**config.mk**
```make
export PLATFORM = ihp-sg13g2
export DESIGN_NAME = booth_mul_arbiter
export DESIGN_NICKNAME = d
export VERILOG_FILES = /design/src/rtl/booth_mul_arbiter.sv
export SDC_FILE = /design/constraint.sdc
export NUM_CORES = 1
export LEC_CHECK = 0
export CAP_MARGIN = 20
export CORE_MARGIN = 35
export CORE_UTILIZATION = 35
export CTS_CLUSTER_DIAMETER = 200
export DETAILED_ROUTE_END_ITERATION = 10
export DONT_BUFFER_PORTS = 1
export PLACE_DENSITY = 0.55
export SYNTH_ARGS = -nofsm -noshare
export SYNTH_HDL_FRONTEND = slang
export SYNTH_HIERARCHICAL = 1
export SYNTH_SLANG_ARGS = --single-unit
```
**constraint.sdc**
```tcl
create_clock -name clk -period 5.16 [get_ports clk]
set_clock_uncertainty 0.15 [all_clocks]
set_input_delay 0 -clock clk [delete_from_list [all_inputs] [get_ports clk]]
set_output_delay 0 -clock clk [all_outputs]
set_load 0.03 [all_outputs]
```
**src/rtl/booth_mul_arbiter.sv**
```systemverilog
// Round-robin arbiter that time-shares one radix-4 Booth multiplier among NREQ
// requesters; each product is held in a response register until accepted.

module booth_mul_arbiter #(
  parameter int unsigned N          = 16,
  parameter int unsigned NREQ       = 4,
  parameter int unsigned LSB_APPROX = 0
) (
  input  logic                    clk,
  input  logic                    rst_n,
  input  logic [NREQ-1:0]         req_valid,
  output logic [NREQ-1:0]         req_ready,
  input  logic [NREQ*N-1:0]       req_a,
  input  logic [NREQ*N-1:0]       req_b,
  output logic                    rsp_valid,
  input  logic                    rsp_ready,
  output logic [2*N-1:0]          rsp_data,
  output logic [$clog2(NREQ)-1:0] rsp_id,
  output logic                    busy,
  output logic [15:0]             op_count
);

  localparam int unsigned IW = $clog2(NREQ);
  localparam int unsigned PW = 2 * N;

  typedef enum logic [1:0] {
    IDLE = 2'd0,
    MUL  = 2'd1,
    RESP = 2'd2
  } state_e;

  state_e        state_q;
  logic [IW-1:0] rr_ptr_q, rr_ptr_d;
  logic [IW-1:0] id_q, rsp_id_q;
  logic [IW-1:0] gnt_idx, cand;
  logic          gnt_found;
  logic [N-1:0]  op_a_q, op_b_q;
  logic [N-1:0]  a_arr [NREQ];
  logic [N-1:0]  b_arr [NREQ];
  logic [PW-1:0] prod, rsp_data_q;
  logic          rsp_valid_q;
  logic [15:0]   op_count_q, op_count_d;

  for (genvar g = 0; g < NREQ; g++) begin : g_unpack
    assign a_arr[g] = req_a[g*N +: N];
    assign b_arr[g] = req_b[g*N +: N];
  end

  // First valid requester at or after rr_ptr, wrapping modulo NREQ.
  always_comb begin
    gnt_found = 1'b0;
    gnt_idx   = '0;
    cand      = '0;
    for (int unsigned k = 0; k < NREQ; k++) begin
      cand = IW'((32'(rr_ptr_q) + k) % NREQ);
      if (!gnt_found && req_valid[cand]) begin
        gnt_found = 1'b1;
        gnt_idx   = cand;
      end
    end
  end

  always_comb begin
    req_ready = '0;
    if (state_q == IDLE && gnt_found) begin
      req_ready[gnt_idx] = 1'b1;
    end
    rr_ptr_d   = (gnt_idx == IW'(NREQ - 1)) ? '0 : gnt_idx + IW'(1);
    op_count_d = op_count_q + 16'd1;
  end

  booth #(
    .N   (N),
    .lsb (LSB_APPROX)
  ) u_booth (
    .a_i   (op_a_q),
    .b_i   (op_b_q),
    .res_o (prod)
  );

  always_ff @(posedge clk or negedge rst_n) begin
    if (!rst_n) begin
      state_q     <= IDLE;
      rr_ptr_q    <= '0;
      id_q        <= '0;
      op_a_q      <= '0;
      op_b_q      <= '0;
      rsp_data_q  <= '0;
      rsp_id_q    <= '0;
      rsp_valid_q <= 1'b0;
      op_count_q  <= '0;
    end else begin
      case (state_q)
        IDLE: begin
          if (gnt_found) begin
            op_a_q   <= a_arr[gnt_idx];
            op_b_q   <= b_arr[gnt_idx];
            id_q     <= gnt_idx;
            rr_ptr_q <= rr_ptr_d;
            state_q  <= MUL;
          end
        end
        MUL: begin
          rsp_data_q  <= prod;
          rsp_id_q    <= id_q;
          rsp_valid_q <= 1'b1;
          state_q     <= RESP;
        end
        RESP: begin
          if (rsp_ready) begin
            rsp_valid_q <= 1'b0;
            op_count_q  <= op_count_d;
            state_q     <= IDLE;
          end
        end
        default: state_q <= IDLE;
      endcase
    end
  end

  assign rsp_valid = rsp_valid_q;
  assign rsp_data  = rsp_data_q;
  assign rsp_id    = rsp_id_q;
  assign op_count  = op_count_q;
  assign busy      = (state_q != IDLE);

endmodule

// Combinational radix-4 Booth multiplier; partial-product columns below lsb
// are dropped, so lsb = 0 yields the exact signed product.
module booth #(
  parameter int unsigned N   = 16,
  parameter int unsigned lsb = 0
) (
  input  logic [N-1:0]   a_i,
  input  logic [N-1:0]   b_i,
  output logic [2*N-1:0] res_o
);

  localparam int unsigned   PW       = 2 * N;
  localparam int unsigned   NPP      = N / 2;
  localparam logic [PW-1:0] LOW_MASK = ~({PW{1'b1}} << lsb);

  logic [N:0]    b_ext;
  logic [PW-1:0] a_sx;
  logic [PW-1:0] pp, acc;
  logic [2:0]    digit;

  assign b_ext = {b_i, 1'b0};
  assign a_sx  = {{N{a_i[N-1]}}, a_i};

  always_comb begin
    acc   = '0;
    pp    = '0;
    digit = '0;
    for (int unsigned j = 0; j < NPP; j++) begin
      digit = b_ext[2*j +: 3];
      case (digit)
        3'b001, 3'b010: pp = a_sx;
        3'b011:         pp = a_sx << 1;
        3'b100:         pp = -(a_sx << 1);
        3'b101, 3'b110: pp = -a_sx;
        default:        pp = '0;
      endcase
      pp  = (pp << (2 * j)) & ~LOW_MASK;
      acc = acc + pp;
    end
  end

  assign res_o = acc;

endmodule

```
Word level (Yosys, flattened, before mapping) --
Cells that the tools add are included. W data, S select, Z words.
Word-level totals: input bits 135, logic and storage cells 149, flip-flop bits (word level) 89, output and inout bits 56
Operators by class: multiplexer cells 39, bitwise operators 1, equality and inequality tests 50, $lt $le $gt $ge 7, reduce and logical (&&, ||, !) cells 29, add/subtract/negate cells 14
Operator list (count):
- $add A32 B32 Y32 | 7
- $pmux W30 S4 | 1
- $pmux W28 S4 | 1
- $pmux W26 S4 | 1
- $pmux W24 S4 | 1
- $pmux W32 S3 | 1
- $pmux W22 S4 | 1
- $pmux W20 S4 | 1
- $pmux W18 S4 | 1
- $bmux W16 S2 | 2
- $mux W16 | 4
- $neg A32 Y32 | 2
- $eq A3 B3 Y1 const B | 21
- $eq A3 B2 Y1 const B | 14
- $reduce_or A2 Y1 | 14
- $eq A3 B1 Y1 const B | 7
- $add A16 B1 Y16 const B | 1
- $lt A2 B3 Y1 const B | 5
- $mux W2 | 7
- $mux W1 | 10
- $bmux W1 S2 | 4
- $eq A2 B2 Y1 const B | 4
- $reduce_and A2 Y1 | 4
- $pmux W2 S3 | 1
- other kinds (14) | 25

Logic depth before layout (Yosys ltp) --
Gate-level depths: netlist of the first run.
depth in word-level cells 17, mapped depth 32

By module --
The synthesis of the first run kept the hierarchy.
Modules (own cells, without submodules):
- booth | cells each 2691, area an instance 26996.9 µm², instances 1, seq. area each 0.0 µm²
- booth_mul_arbiter | cells each 433, area an instance 8340.2 µm², instances 1, seq. area each 4360.0 µm²

Worst setup path after synthesis of the first run --
No wires, ideal clock.
path kind register to register, start point register op_a_q[2], end point register rsp_data_q[31], in the netlist rsp_data[31], required time 4.888 ns, path buffers 9, data arrival time 3.556 ns, path slack 1.331 ns, library setup time 0.122 ns, stages on the path, launching flop included 32, period minus slack after synthesis 3.829 ns, path through dfrbpq_1 buf_8 or4_1 buf_4 buf_4 o21ai_1 nand4_1 buf_1 a21o_1 a22oi_1 buf_1 o21ai_1 buf_4 o21ai_1 nand4_1 a21o_1 buf_4 xnor2_1 a221oi_1 a221oi_1 nor4_2 o21ai_1 buf_2 a21oi_2 nand4_1 a221oi_1 buf_2 a21oi_2 o21ai_1 nand4_1 xnor2_1 mux2_1
On the way: longest elaborated chain between the ends 9, elaborated cells on any way between the ends 17
Ends and longest elaborated chain:
- start, declared | RTL line 37 | logic [N-1:0] op_a_q, op_b_q;
- start signal, assigned | RTL line 96 | op_a_q <= a_arr[gnt_idx];
- $neg A32 Y32, on equally long branches | RTL line 162, 161
- $pmux W30 S4 / $pmux W32 S3 (equally long branches) | RTL line 158 | case (digit)
- $add A32 B32 Y32 (6 in a row) | RTL line 166 | acc = acc + pp;
- $add A32 B32 Y32 (*) | RTL line 166
- via prod[31] | RTL line 40 | logic [PW-1:0] prod, rsp_data_q;
- end signal, assigned | RTL line 104 | rsp_data_q <= prod;
- end, declared | RTL line 40
The timed path passes the listed nets; every way through them passes the cells marked *. A chain may end at the register's enable or synchronous reset.

Worst setup path after layout of the first run --
start point register op_a_q[4], end point register rsp_data_q[31], in the netlist rsp_data[31]
The elaborated chain is that of the path after synthesis.

==> results.md, run 1 <==
| Step | Result | Value |
|---|---|---|
| critical path | Cell with the largest stage delay on the worst path | dfrbpq_1 |
| floorplan | Die height | 388 microns |
| cts | H-tree depth reported by CTS | 4 |
| final layout | Layout Cell Area excl Fill | 37500 sq um |
| global routing | Global route hottest layer | Metal2 |
| critical path | Critical path data arrival time | 4730 ps |
| synthesis | Area share of the largest cell type after synthesis | 12.3% |
| routing | DR iter-0 viols | 2124 |
| critical path | Peak fanout along the critical path | 8 |
| routing | Sum of routed wire length over all layers | 112 mm |
| place | Placed inst area | 33800 sq um |
| critical path | Critical Setup Path Class | reg2reg |
| cts | Clock sink count | 89 |
| timing | RSZ-0062 raised after global routing | true |
| floorplan | Starting Density | 35.5% |
| hold path | Hold path startpoint | id_q[0] |
| synthesis | Count of warnings emitted by yosys | 4 |
| synthesis | Mean post-synth cell area | 11.3 sq um |
| routing | Final antenna-violating net count | 0 |
| global routing | Via count of the first global-routing pass | 21800 |
| final layout | # nets final | 3399 |
| timing | Final hold violation count | 0 |
| global routing | Metal2 Resource Use GR | 20.5% |
| routing | Vias after detailed routing | 23900 |
| routing | DR pass1 iterations | 5 |
| hold path | Hold Path Stages | 2 |
| synthesis | Post-Syn Area | 35300 sq um |
| cts | Clock root buffer | buf_16 |
| timing | Total of endpoints with negative setup slack in the final report | 0 |
| routing | Vias/cell | 7.32 |
| global routing | Number of antenna violations at the first check in global routing | 0 |
| timing | Post-route fraction of the period consumed by the critical path | 92.4% |
| global routing | Metal3 usage | 15.4% |
| outcome | Run status | complete, but fails checks |
| global routing | Global-route track usage on Metal4 | 0.587% |
| critical path | Register-to-Register Path Depth | 28 |
| critical path | Endpoint of the lowest-slack register-to-register path | rsp_data[31] |
| floorplan | Overall die area | 150000 sq um |
| global routing | Pin count of the biggest net entering global routing | 90 |
| cts | CTS Buf Count | 17 |
| global routing | Tot GR Track Use | 9.05% |
| synthesis | Netlist cell types | 38 |
| global routing | Wire length of the first global-routing pass | 158 mm |
| final layout | Fraction of layout instances using a drive strength above 1 | 2.60% |
| synthesis | Post-Syn Nets | 3259 |
| cts | Clock tree from TritonCTS | done |
| critical path | Required time at the worst-slack endpoint | 5120 ps |
| synthesis | Largest area contributor in the netlist | dfrbpq_1 |
| timing | Worst slew pin tran | 823 ps |
| timing | Worst slew margin | 67.2% |
| place | Port Buffers | 0 |
| routing | DRC Markers | 0 |
| cts | Worst-path clk slew | 30 ps |
| hold path | Class of the most critical hold timing path | reg2reg |
| final layout | Ant diodes | 0 |
| hold path | Hold-critical path endpoint | id_q[0] |
| place | HPWL reported at the end of detailed placement | 89.1 mm |
| place | Weighted congestion at the end of routability-driven global placement | 0.624 |
| cts | Clock tree buffer depth | 2 |
| critical path | Most frequent cell on the critical path | xnor2_1 |
| synthesis | Number of flip-flops and latches in the synthesized netlist | 89 |
| synthesis | Top cells by area in the synthesized netlist | dfrbpq_1 12%, o21ai_1 9.0%, xnor2_1 8.8%, a221oi_1 6.1%, a21oi_1 6.0% |
| critical path | CP max stage delay | 260 ps |
| floorplan | Area of the core | 99500 sq um |
| critical path | Setup crit start | op_a_q[4] |
| floorplan | Number of ports placed on the die boundary | 191 |
| floorplan | Row count | 83 |
| synthesis | Share of synthesized area occupied by flip-flops and latches | 12.3% |
| cts | Clk Latency, worst-skew pair | 280 ps |
| critical path | Critical path capture point type | flip-flop |
| floorplan | Tap cell count | 0 |
| critical path | Reg-to-reg slack, setup | 390 ps |
| final layout | Area grow syn2layout | 6.16% |
| floorplan | DIE WIDTH | 388 microns |
| timing | Maximum clock rate | 210 MHz |
| global routing | Total congestion overflow | 0 |
| final layout | Commonest non-fill, non-tap cell in the layout | buf_1 |
| final layout | Leading cell types in the layout, fill and taps excluded | 360 x buf_1, 349 x o21ai_1, 257 x nand2_1 |
| critical path | Startpoint of the lowest-slack register-to-register path | op_a_q[4] |
| routing | Detail-routed net length per standard cell | 34.3 microns |
| run | Number of violations of the max-capacitance limit | 0 |
| outcome | Violations in the final reports | fanout limit |
| timing | Fin. max-slew vios | 0 |
| timing | Min cycle time layout | 4770 ps |
| critical path | Kind of start point of the critical path | flip-flop |
| synthesis | Post-Syn Instances | 3124 |
| timing | Max-fanout violation count | 1 |
## what timing repair did
item	4_1_cts	5_1_grt
hold buffers	104	45
endpoints found under the setup margin	1	9
pin swaps	2	20
resized for setup	0	5
hold endpoints to repair	140	31
setup buffers	2	32
## per-layer routing
layer | up-vias | wire length (microns)
Metal5 | - | 1010
Metal4 | 83 | 11100
Metal3 | 1425 | 51200
Metal2 | 11100 | 48900
Metal1 | 11300 | -
## cells by family after synthesis
logic type,count (synthesis),share of synthesized area [%]
AND/OR/NAND/NOR,1212,30.5
AO/OA/AOI/OAI,988,29.6
buffers and inverters,480,12.4
XOR/XNOR,295,12.1
flip-flops,89,12.3
multiplexers,60,3.08
## worst max-delay path: cells and delay by family (launching register included)
kind | cells | cell delay (ps)
DFF | 1 | 260
muxes | 1 | 110
buffers and inverters | 6 | 970
and+or+nand+nor | 9 | 1470
xor gates and xnor gates | 5 | 760
AOI/OAI and AO/OA | 7 | 880
## sequential cells by signal (all words and copies together) (netlist names)
register	flops
rsp_data	32
rr_ptr_q	2
op_b_q	16
state_q	2
rsp_id	2
id_q	2
op_a_q	16
op_count	16
rsp_valid	1
## synth_stat cells
cell,instances
o21ai_1,349
nand2_1,257
nor2_1,254
a21oi_1,232
buf_1,218
xnor2_1,215
a22oi_1,150
a221oi_1,149
and2_1,146
buf_2,128
nand3_1,123
a21o_1,98
dfrbpq_1,89
xor2_1,80
nor3_1,68
inv_1,61
mux2_1,60
or2_1,58
nand2b_1,56
nand4_1,55
nor2b_1,45
buf_4,44
nor4_1,33
and3_1,27
buf_8,25
and4_1,23
or3_1,19
nand3b_1,18
a21oi_2,9
nor3_2,8
nor4_2,7
or4_1,6
nor2_2,5
inv_2,3
and3_2,2
nand2_2,2
a21o_2,1
buf_16,1
## cell type report
type	count	area (sq um)
Fill cell	6622	62000
Multi-Input combinational cell	2555	26600
Timing Repair Buffer	537	5370
Sequential cell	89	4360
Clock buffer	17	771
Inverter	64	356
Clock inverter	7	38.1
## how the worst max path moves through the flow
stage,to,depth (start not counted),slack [ps]
6_report,rsp_data[31],28,390
5_1_grt,rsp_data[31],26,-40
4_1_cts,rsp_data[31],27,200
3_5_place_dp,rsp_data[31],26,30
3_3_place_gp,rsp_data[31],26,130
2_1_floorplan,rsp_data[31],31,1330
## through the flow
stage	hold slack [ps]	worst slack (ps)	instances	utilization [%]	setup TNS (ps)
CTS	18.9	201	3177	36.5	0
global route	-17.8	-43.0	3269	37.7	-56.7
detailed placement	5.90	27.1	3047	34.0	0
finish	136	394	3269	37.7	0
global placement	3.08	129	3047	34.0	0
floorplan	-53.0	1330	3124	-	0
Power of run 1 is not shown: default switching activity piles up to over one toggle a cycle in this logic, so the estimate is an artifact.
==> run 2, diff against run 1 <==
--- a/config.mk
+++ b/config.mk
@@ -6,12 +6,14 @@
 export NUM_CORES = 1
 export LEC_CHECK = 0
 export CAP_MARGIN = 20
+export CELL_PAD_IN_SITES_DETAIL_PLACEMENT = 2
+export CELL_PAD_IN_SITES_GLOBAL_PLACEMENT = 2
 export CORE_MARGIN = 35
 export CORE_UTILIZATION = 35
 export CTS_CLUSTER_DIAMETER = 200
 export DETAILED_ROUTE_END_ITERATION = 10
 export DONT_BUFFER_PORTS = 1
-export PLACE_DENSITY = 0.55
+export PLACE_DENSITY = 0.81
 export SYNTH_ARGS = -nofsm -noshare
 export SYNTH_HDL_FRONTEND = slang
 export SYNTH_HIERARCHICAL = 1
==> run 2 against run 1 <==
The run still ends with fanout limit unresolved. Final cell count decreased by 0.49%. Worst hold slack better by 3.8 ps. Wire length up 24%. Die area stayed put. Design area fell by 1.0%. Utilization is 0.38 points lower. Non-clock buffer count fell by 16. Register-to-register slack lost 200 ps. First-iteration DRC count grew 12%. Fmax fell by 4.1%. Setup slack worse by 200 ps. Critical path depth shrank 2. Largest cell class unchanged. Highest routed layer unchanged.
==> results.md, run 2 (synthesized netlist as in run 1, its figures left out) <==
| Step | Result | Value | Delta |
|---|---|---|---|
| outcome | Run status | complete, but fails checks |  |
| outcome | Violations in the final reports | fanout limit |  |
| final layout | Leading cell types in the layout, fill and taps excluded | 364 x buf_1, 349 x o21ai_1, 257 x nand2_1 |  |
| timing | Worst slew pin tran | 1050 ps | +228 ps |
| place | Weighted congestion at the end of routability-driven global placement | 0.591 | -5.3% |
| routing | DR iter-0 viols | 2375 | +12% |
| final layout | Area grow syn2layout | 5.09% |  |
| timing | Min cycle time layout | 4970 ps | +203 ps |
| run | Number of violations of the max-capacitance limit | 0 | unchanged |
| final layout | Final instance count without filler cells | 3253 | -0.49% |
| timing | Post-route fraction of the period consumed by the critical path | 96.3% | +3.9 points |
| final layout | Layout Cell Area excl Fill | 37100 sq um | -1.0% |
| critical path | CP max stage delay | 400 ps | +140 ps |
| critical path | Cell with the largest stage delay on the worst path | or4_1 |  |
| critical path | Kind of start point of the critical path | flip-flop |  |
| critical path | Critical path capture point type | flip-flop |  |
| routing | Routed wl Metal3 | 56.3 mm | +10% |
| cts | Worst-path clk slew | 30 ps | about the same |
| timing | Final Hold Slack | 140 ps | +3.80 ps |
| place | HPWL reported at the end of detailed placement | 104 mm | +16% |
| routing | Max Used Layer | Metal5 |  |
| global routing | Pin count of the biggest net entering global routing | 50 | -44% |
| floorplan | Number of ports placed on the die boundary | 191 | unchanged |
| routing | Sum of routed wire length over all layers | 140 mm | +24% |
| timing | Maximum clock rate | 201 MHz | -4.1% |
| critical path | Reg-to-reg slack, setup | 190 ps | -200 ps |
| routing | Detail-routed net length per standard cell | 42.9 microns | +25% |
| global routing | Total congestion overflow | 0 | unchanged |
| timing | Final hold violation count | 0 | unchanged |
| final layout | Commonest non-fill, non-tap cell in the layout | buf_1 |  |
| floorplan | Starting Density | 35.5% | unchanged |
| cts | CTS Buf Count | 17 | unchanged |
| critical path | Most frequent cell on the critical path | a221oi_1 |  |
| timing | Worst slew margin | 58.1% | -9.1 points |
| place | Placed cells | 3041 | -0.20% |
| routing | DRC Markers | 0 | unchanged |
| cts | Clk Latency, worst-skew pair | 250 ps | -30 ps |
| floorplan | Area of the core | 99500 sq um | unchanged |
| floorplan | Die height | 388 microns | unchanged |
| routing | Metal4 WL post-DR | 14.9 mm | +34% |
| global routing | Tot GR Track Use | 11.2% | +2.1 points |
| critical path | Critical path data arrival time | 4960 ps | +230 ps |
| timing | Max-fanout violation count | 2 | +1 |
| place | Placed inst area | 33800 sq um | about the same |
| routing | Vias/cell | 7.88 | +7.7% |
| critical path | Required time at the worst-slack endpoint | 5150 ps | +30 ps |
| final layout | Ant diodes | 0 | unchanged |
| cts | Clock sink count | 89 | unchanged |
| global routing | Number of antenna violations at the first check in global routing | 0 | unchanged |
| hold path | Class of the most critical hold timing path | in2reg |  |
| final layout | Fill cell total of the finished layout | 7205 | +8.8% |
| critical path | Critical Setup Path Class | reg2reg |  |
| floorplan | Row count | 83 | unchanged |
| final layout | Share of the core filled with cells | 37.3% | -0.38 points |
| routing | Metal2 wire length | 67.4 mm | +38% |
| timing | Total of endpoints with negative setup slack in the final report | 0 | unchanged |
| routing | Final antenna-violating net count | 0 | unchanged |
| critical path | Peak fanout along the critical path | 8 | unchanged |
| place | Port Buffers | 0 | unchanged |
| global routing | Via count of the first global-routing pass | 24500 | +12% |
| cts | Clock tree from TritonCTS | done |  |
| cts | Clock root buffer | buf_16 |  |
| final layout | # nets final | 3383 | -0.47% |
| timing | Fin. max-slew vios | 0 | unchanged |
| floorplan | Tap cell count | 0 | unchanged |
| floorplan | DIE WIDTH | 388 microns | unchanged |
| final layout | Fraction of layout instances using a drive strength above 1 | 3.32% | +0.72 points |
| global routing | Wire length of the first global-routing pass | 194 mm | +23% |
| cts | H-tree depth reported by CTS | 4 | unchanged |
| cts | Clock tree buffer depth | 2 | unchanged |
| floorplan | Overall die area | 150000 sq um | unchanged |
| routing | DR pass1 iterations | 5 | unchanged |
| final layout | Max reg flops | 32 | unchanged |
| routing | Vias after detailed routing | 25600 | +7.2% |
[run 2: final timing paths]
| check | cells after the start | to | start |
|---|---|---|---|
| max in group asynchronous | 5 | rsp_data[5] | rst_n |
| hold reg to reg | 2 | id_q[0] | id_q[0] |
| setup / recovery | 26 | rsp_data[30] | op_a_q[5] |
| min in group asynchronous | 1 | rsp_data[22] | rst_n |
| hold / removal | 4 | id_q[0] | req_valid[2] |
| setup reg to reg | 26 | rsp_data[30] | op_a_q[5] |
[run 2: worst max-delay path, delay by kind of cell, from the launching register on]
family          cells  cell delay, ps
flops               1             280
xor+xnor            3             600
mux                 1             110
compound gates     11            1750
buf+inv             4             560
simple gates        7            1400
[run 2: what timing repair did]
item | in CTS | in global routing
endpoints found under the setup margin | 3 | 13
endpoints found under the hold margin | 60 | 8
resized for setup | 0 | 10
pin swaps | 2 | 34
cloned | 0 | 0
hold buffers | 106 | 4
setup buffers | 4 | 68
[run 2: cell type report]
class,instances,area [sq um],share of cell area (%)
Clock buffer,17,771,2.08
Clock inverter,7,38.1,0.103
Inverter,64,356,0.957
Multi-Input combinational cell,2555,26700,71.8
Sequential cell,89,4360,11.7
Timing Repair Buffer,521,4960,13.4
[run 2: through the flow]
step	setup WS (ps)	setup TNS (ps)
2_1_floorplan	1330	0
3_3_place_gp	238	0
3_5_place_dp	-140	-256
4_1_cts	18.1	0
5_1_grt	-188	-726
6_report	191	0
[run 2: metal layers]
layer | vias up | GRT usage (%)
Metal1 | 11300 | -
Metal4 | 97 | 1.31
Metal2 | 12500 | 27.9
Metal3 | 1714 | 16.7
Metal5 | - | 0.0113
Power of run 2 is left out for the same reason.
==> run 3, diff against run 2 <==
--- a/config.mk
+++ b/config.mk
@@ -14,7 +14,8 @@
 export DETAILED_ROUTE_END_ITERATION = 10
 export DONT_BUFFER_PORTS = 1
 export PLACE_DENSITY = 0.81
+export REMOVE_ABC_BUFFERS = 1
+export SKIP_CTS_REPAIR_TIMING = 1
 export SYNTH_ARGS = -nofsm -noshare
 export SYNTH_HDL_FRONTEND = slang
-export SYNTH_HIERARCHICAL = 1
 export SYNTH_SLANG_ARGS = --single-unit
==> run 3 against run 2 <==
The flow still finishes with violations (fanout limit). Largest cell class unchanged. Count of clock-buffer cells in the layout unchanged. Global-route usage decreased by 0.59 points. Critical path type unchanged. Synthesized cell count shrank 2.8%.
==> results.md, run 3 <==
| Step | Result | Value | Delta |
|---|---|---|---|
| timing | Worst slew pin tran | 947 ps | -104 ps |
| global routing | Total congestion overflow | 0 | unchanged |
| final layout | # nets final | 3207 | -5.2% |
| timing | Min cycle time layout | 4960 ps | -6.00 ps |
| cts | H-tree depth reported by CTS | 4 | unchanged |
| routing | Metal2 wire length | 62.3 mm | -7.5% |
| routing | Sum of routed wire length over all layers | 130 mm | -6.9% |
| place | Placed cells | 2955 | -2.8% |
| final layout | Fraction of layout instances using a drive strength above 1 | 2.57% | -0.75 points |
| timing | Post-route fraction of the period consumed by the critical path | 96.2% | -0.12 points |
| place | Weighted congestion at the end of routability-driven global placement | 0.590 | -0.24% |
| synthesis | Main flop type after synthesis | dfrbpq_1 |  |
| critical path | Peak fanout along the critical path | 8 | unchanged |
| routing | DR iter-0 viols | 2112 | -11% |
| final layout | Max reg flops | 32 | unchanged |
| final layout | Final instance count without filler cells | 3077 | -5.4% |
| floorplan | DIE WIDTH | 385 microns | -0.71% |
| run | Number of violations of the max-capacitance limit | 0 | unchanged |
| routing | DRC Markers | 0 | unchanged |
| critical path | Critical path capture point type | flip-flop |  |
| floorplan | Starting Density | 35.6% | +0.082 points |
| global routing | Via count of the first global-routing pass | 23000 | -6.1% |
| synthesis | Area share of the largest cell type after synthesis | 12.6% | +0.22 points |
| cts | CTS Buf Count | 17 | unchanged |
| final layout | Commonest non-fill, non-tap cell in the layout | o21ai_1 |  |
| timing | Total negative setup slack | 0 ps | unchanged |
| floorplan | Tap cell count | 0 | unchanged |
| global routing | Tot GR Track Use | 10.6% | -0.59 points |
| cts | Clk Latency, worst-skew pair | 250 ps | about the same |
| global routing | Number of antenna violations at the first check in global routing | 0 | unchanged |
| floorplan | Overall die area | 148000 sq um | -1.4% |
| synthesis | Share of synthesized area occupied by flip-flops and latches | 12.6% | +0.22 points |
| floorplan | Row count | 82 | -1.2% |
| place | HPWL reported at the end of detailed placement | 105 mm | +1.3% |
| synthesis | Post-Syn Area | 34700 sq um | -1.7% |
| floorplan | Number of ports placed on the die boundary | 191 | unchanged |
| synthesis | Netlist cell types | 38 | unchanged |
| cts | Clock root buffer | buf_16 |  |
| hold path | Class of the most critical hold timing path | reg2reg |  |
| synthesis | Count of warnings emitted by yosys | 1 | -3 |
| cts | Worst-path clk slew | 30 ps | about the same |
| final layout | Leading cell types in the layout, fill and taps excluded | 392 x o21ai_1, 323 x buf_1, 309 x nand2_1 |  |
| timing | Maximum clock rate | 201 MHz | +0.12% |
| routing | Final antenna-violating net count | 0 | unchanged |
| place | Port Buffers | 0 | unchanged |
| hold path | Hold Path Stages | 2 | -2 |
| critical path | Required time at the worst-slack endpoint | 5120 ps | -30 ps |
| synthesis | Post-Syn Instances | 3036 | -2.8% |
| cts | Clock tree buffer depth | 2 | unchanged |
| timing | Final hold violation count | 0 | unchanged |
| floorplan | Area of the core | 97600 sq um | -2.0% |
| final layout | Layout Cell Area excl Fill | 35700 sq um | -4.0% |
| critical path | Register-to-Register Path Depth | 26 | unchanged |
| outcome | Violations in the final reports | fanout limit |  |
| timing | Worst slew margin | 62.2% | +4.1 points |
| critical path | CP max stage delay | 360 ps | -40 ps |
| synthesis | Top cells by area in the synthesized netlist | dfrbpq_1 13%, xnor2_1 10%, o21ai_1 10%, nand2_1 6.5%, a21oi_1 6.1% |  |
| routing | Metal4 WL post-DR | 10.5 mm | -30% |
| critical path | Critical path data arrival time | 4920 ps | -40 ps |
| cts | Clock tree from TritonCTS | done |  |
| routing | DR pass1 iterations | 5 | unchanged |
| critical path | Critical path buffers and inverters | 6 | +2 |
| final layout | Ant diodes | 0 | unchanged |
| critical path | Kind of start point of the critical path | flip-flop |  |
| critical path | Number of cells on the critical path | 26 | unchanged |
| critical path | Cell with the largest stage delay on the worst path | a221oi_1 |  |
| cts | Clock sink count | 89 | unchanged |
| global routing | Wire length of the first global-routing pass | 182 mm | -6.3% |
| routing | Vias after detailed routing | 23700 | -7.4% |
| timing | Total of endpoints with negative setup slack in the final report | 0 | unchanged |
| final layout | Area grow syn2layout | 2.69% |  |
| critical path | Critical Setup Path Class | reg2reg |  |
| synthesis | Most frequent cell after synthesis | o21ai_1 |  |
| synthesis | Largest area contributor in the netlist | dfrbpq_1 |  |
| critical path | Most frequent cell on the critical path | buf_2 |  |
| critical path | Kind of cell adding the most delay to the critical path | compound AO/OA/AOI/OAI gates |  |
| synthesis | Mean post-synth cell area | 11.4 sq um | +1.1% |
| timing | Fin. max-slew vios | 0 | unchanged |
| place | Placed inst area | 33400 sq um | -1.1% |
| timing | Max-fanout violation count | 3 | +1 |
| routing | Detail-routed net length per standard cell | 42.2 microns | -1.6% |
| routing | Routed wl Metal3 | 55.7 mm | -1.1% |
| floorplan | Die height | 385 microns | -0.71% |
| routing | Vias/cell | 7.72 | -2.1% |
| synthesis | Cell types with the highest counts after synthesis | 392 x o21ai_1, 310 x nand2_1, 253 x buf_1 |  |
| synthesis | Number of flip-flops and latches in the synthesized netlist | 89 | unchanged |
| outcome | Run status | complete, but fails checks |  |
| global routing | Pin count of the biggest net entering global routing | 90 | +80% |
| final layout | Share of the core filled with cells | 36.5% | -0.77 points |
==> run 3: changes by cell type in the layout (fill, tap and decap cells not counted), sizes merged, moves of 23 or more <==
cell	delta
nand2	+55
o21ai	+43
nor3	+24
mux4	+33
buf	-60
xnor2	+32
nand4	-23
and2	-68
dlygate4sd3	-40
nand3	-25
a22oi	-78
==> run 3: final cells by class <==
class / count / area, sq um
fillers: 7167 / 61900
inverters: 74 / 406
repair buffers: 421 / 3790
multi-input cells: 2469 / 26300
clock inverters: 7 / 38.1
flip-flops and latches: 89 / 4360
clock buffers: 17 / 771
==> run 3: through the flow <==
step / hold slack [ps] / setup WS [ps]
5_1_grt: 64.2 / -121
4_1_cts: -354 / -9.75
6_report: 150 / 197
2_1_floorplan: -69.0 / -242
3_3_place_gp: -65.2 / 229
3_5_place_dp: -44.8 / 65.5
==> run 3: layer usage <==
| metal | share of wire (%) | up-vias | track usage [%] |
|---|---|---|---|
| Metal5 | 1.1 | - | 0.155 |
| Metal4 | 8.1 | 81 | 0.685 |
| Metal3 | 43 | 1343 | 16.9 |
| Metal2 | 48 | 11600 | 25.4 |
| Metal1 | - | 10700 | - |
==> run 3: worst min-delay path, cell delays in order, from the launching register on <==
cell      delay [ps]
dfrbpq_1         170
nand2_1           40
o21ai_1           50
==> run 3: path summary, 6_finish.rpt <==
kind / start / slack (ps) / end
max in group asynchronous: rst_n / 3860 / op_a_q[8]
setup reg to reg: op_a_q[1] / 200 / rsp_data[30]
min in group asynchronous: rst_n / 770 / op_b_q[9]
hold reg to reg: id_q[1] / 150 / id_q[1]
setup / recovery: op_a_q[1] / 200 / rsp_data[30]
hold / removal: id_q[1] / 150 / id_q[1]
==> run 3: cell families (layout without fill, tap and decap cells) <==
logic type | Yosys count | in the layout | share of synthesized area [%]
AND/OR/NAND/NOR | 1148 | 1148 | 28.7
AO/OA/AOI/OAI | 916 | 916 | 27.2
buffers and inverters | 478 | 519 | 11.8
XOR/XNOR | 324 | 324 | 13.5
flip-flops | 89 | 89 | 12.6
multiplexers | 81 | 81 | 6.13
Power of run 3 is left out for the same reason.
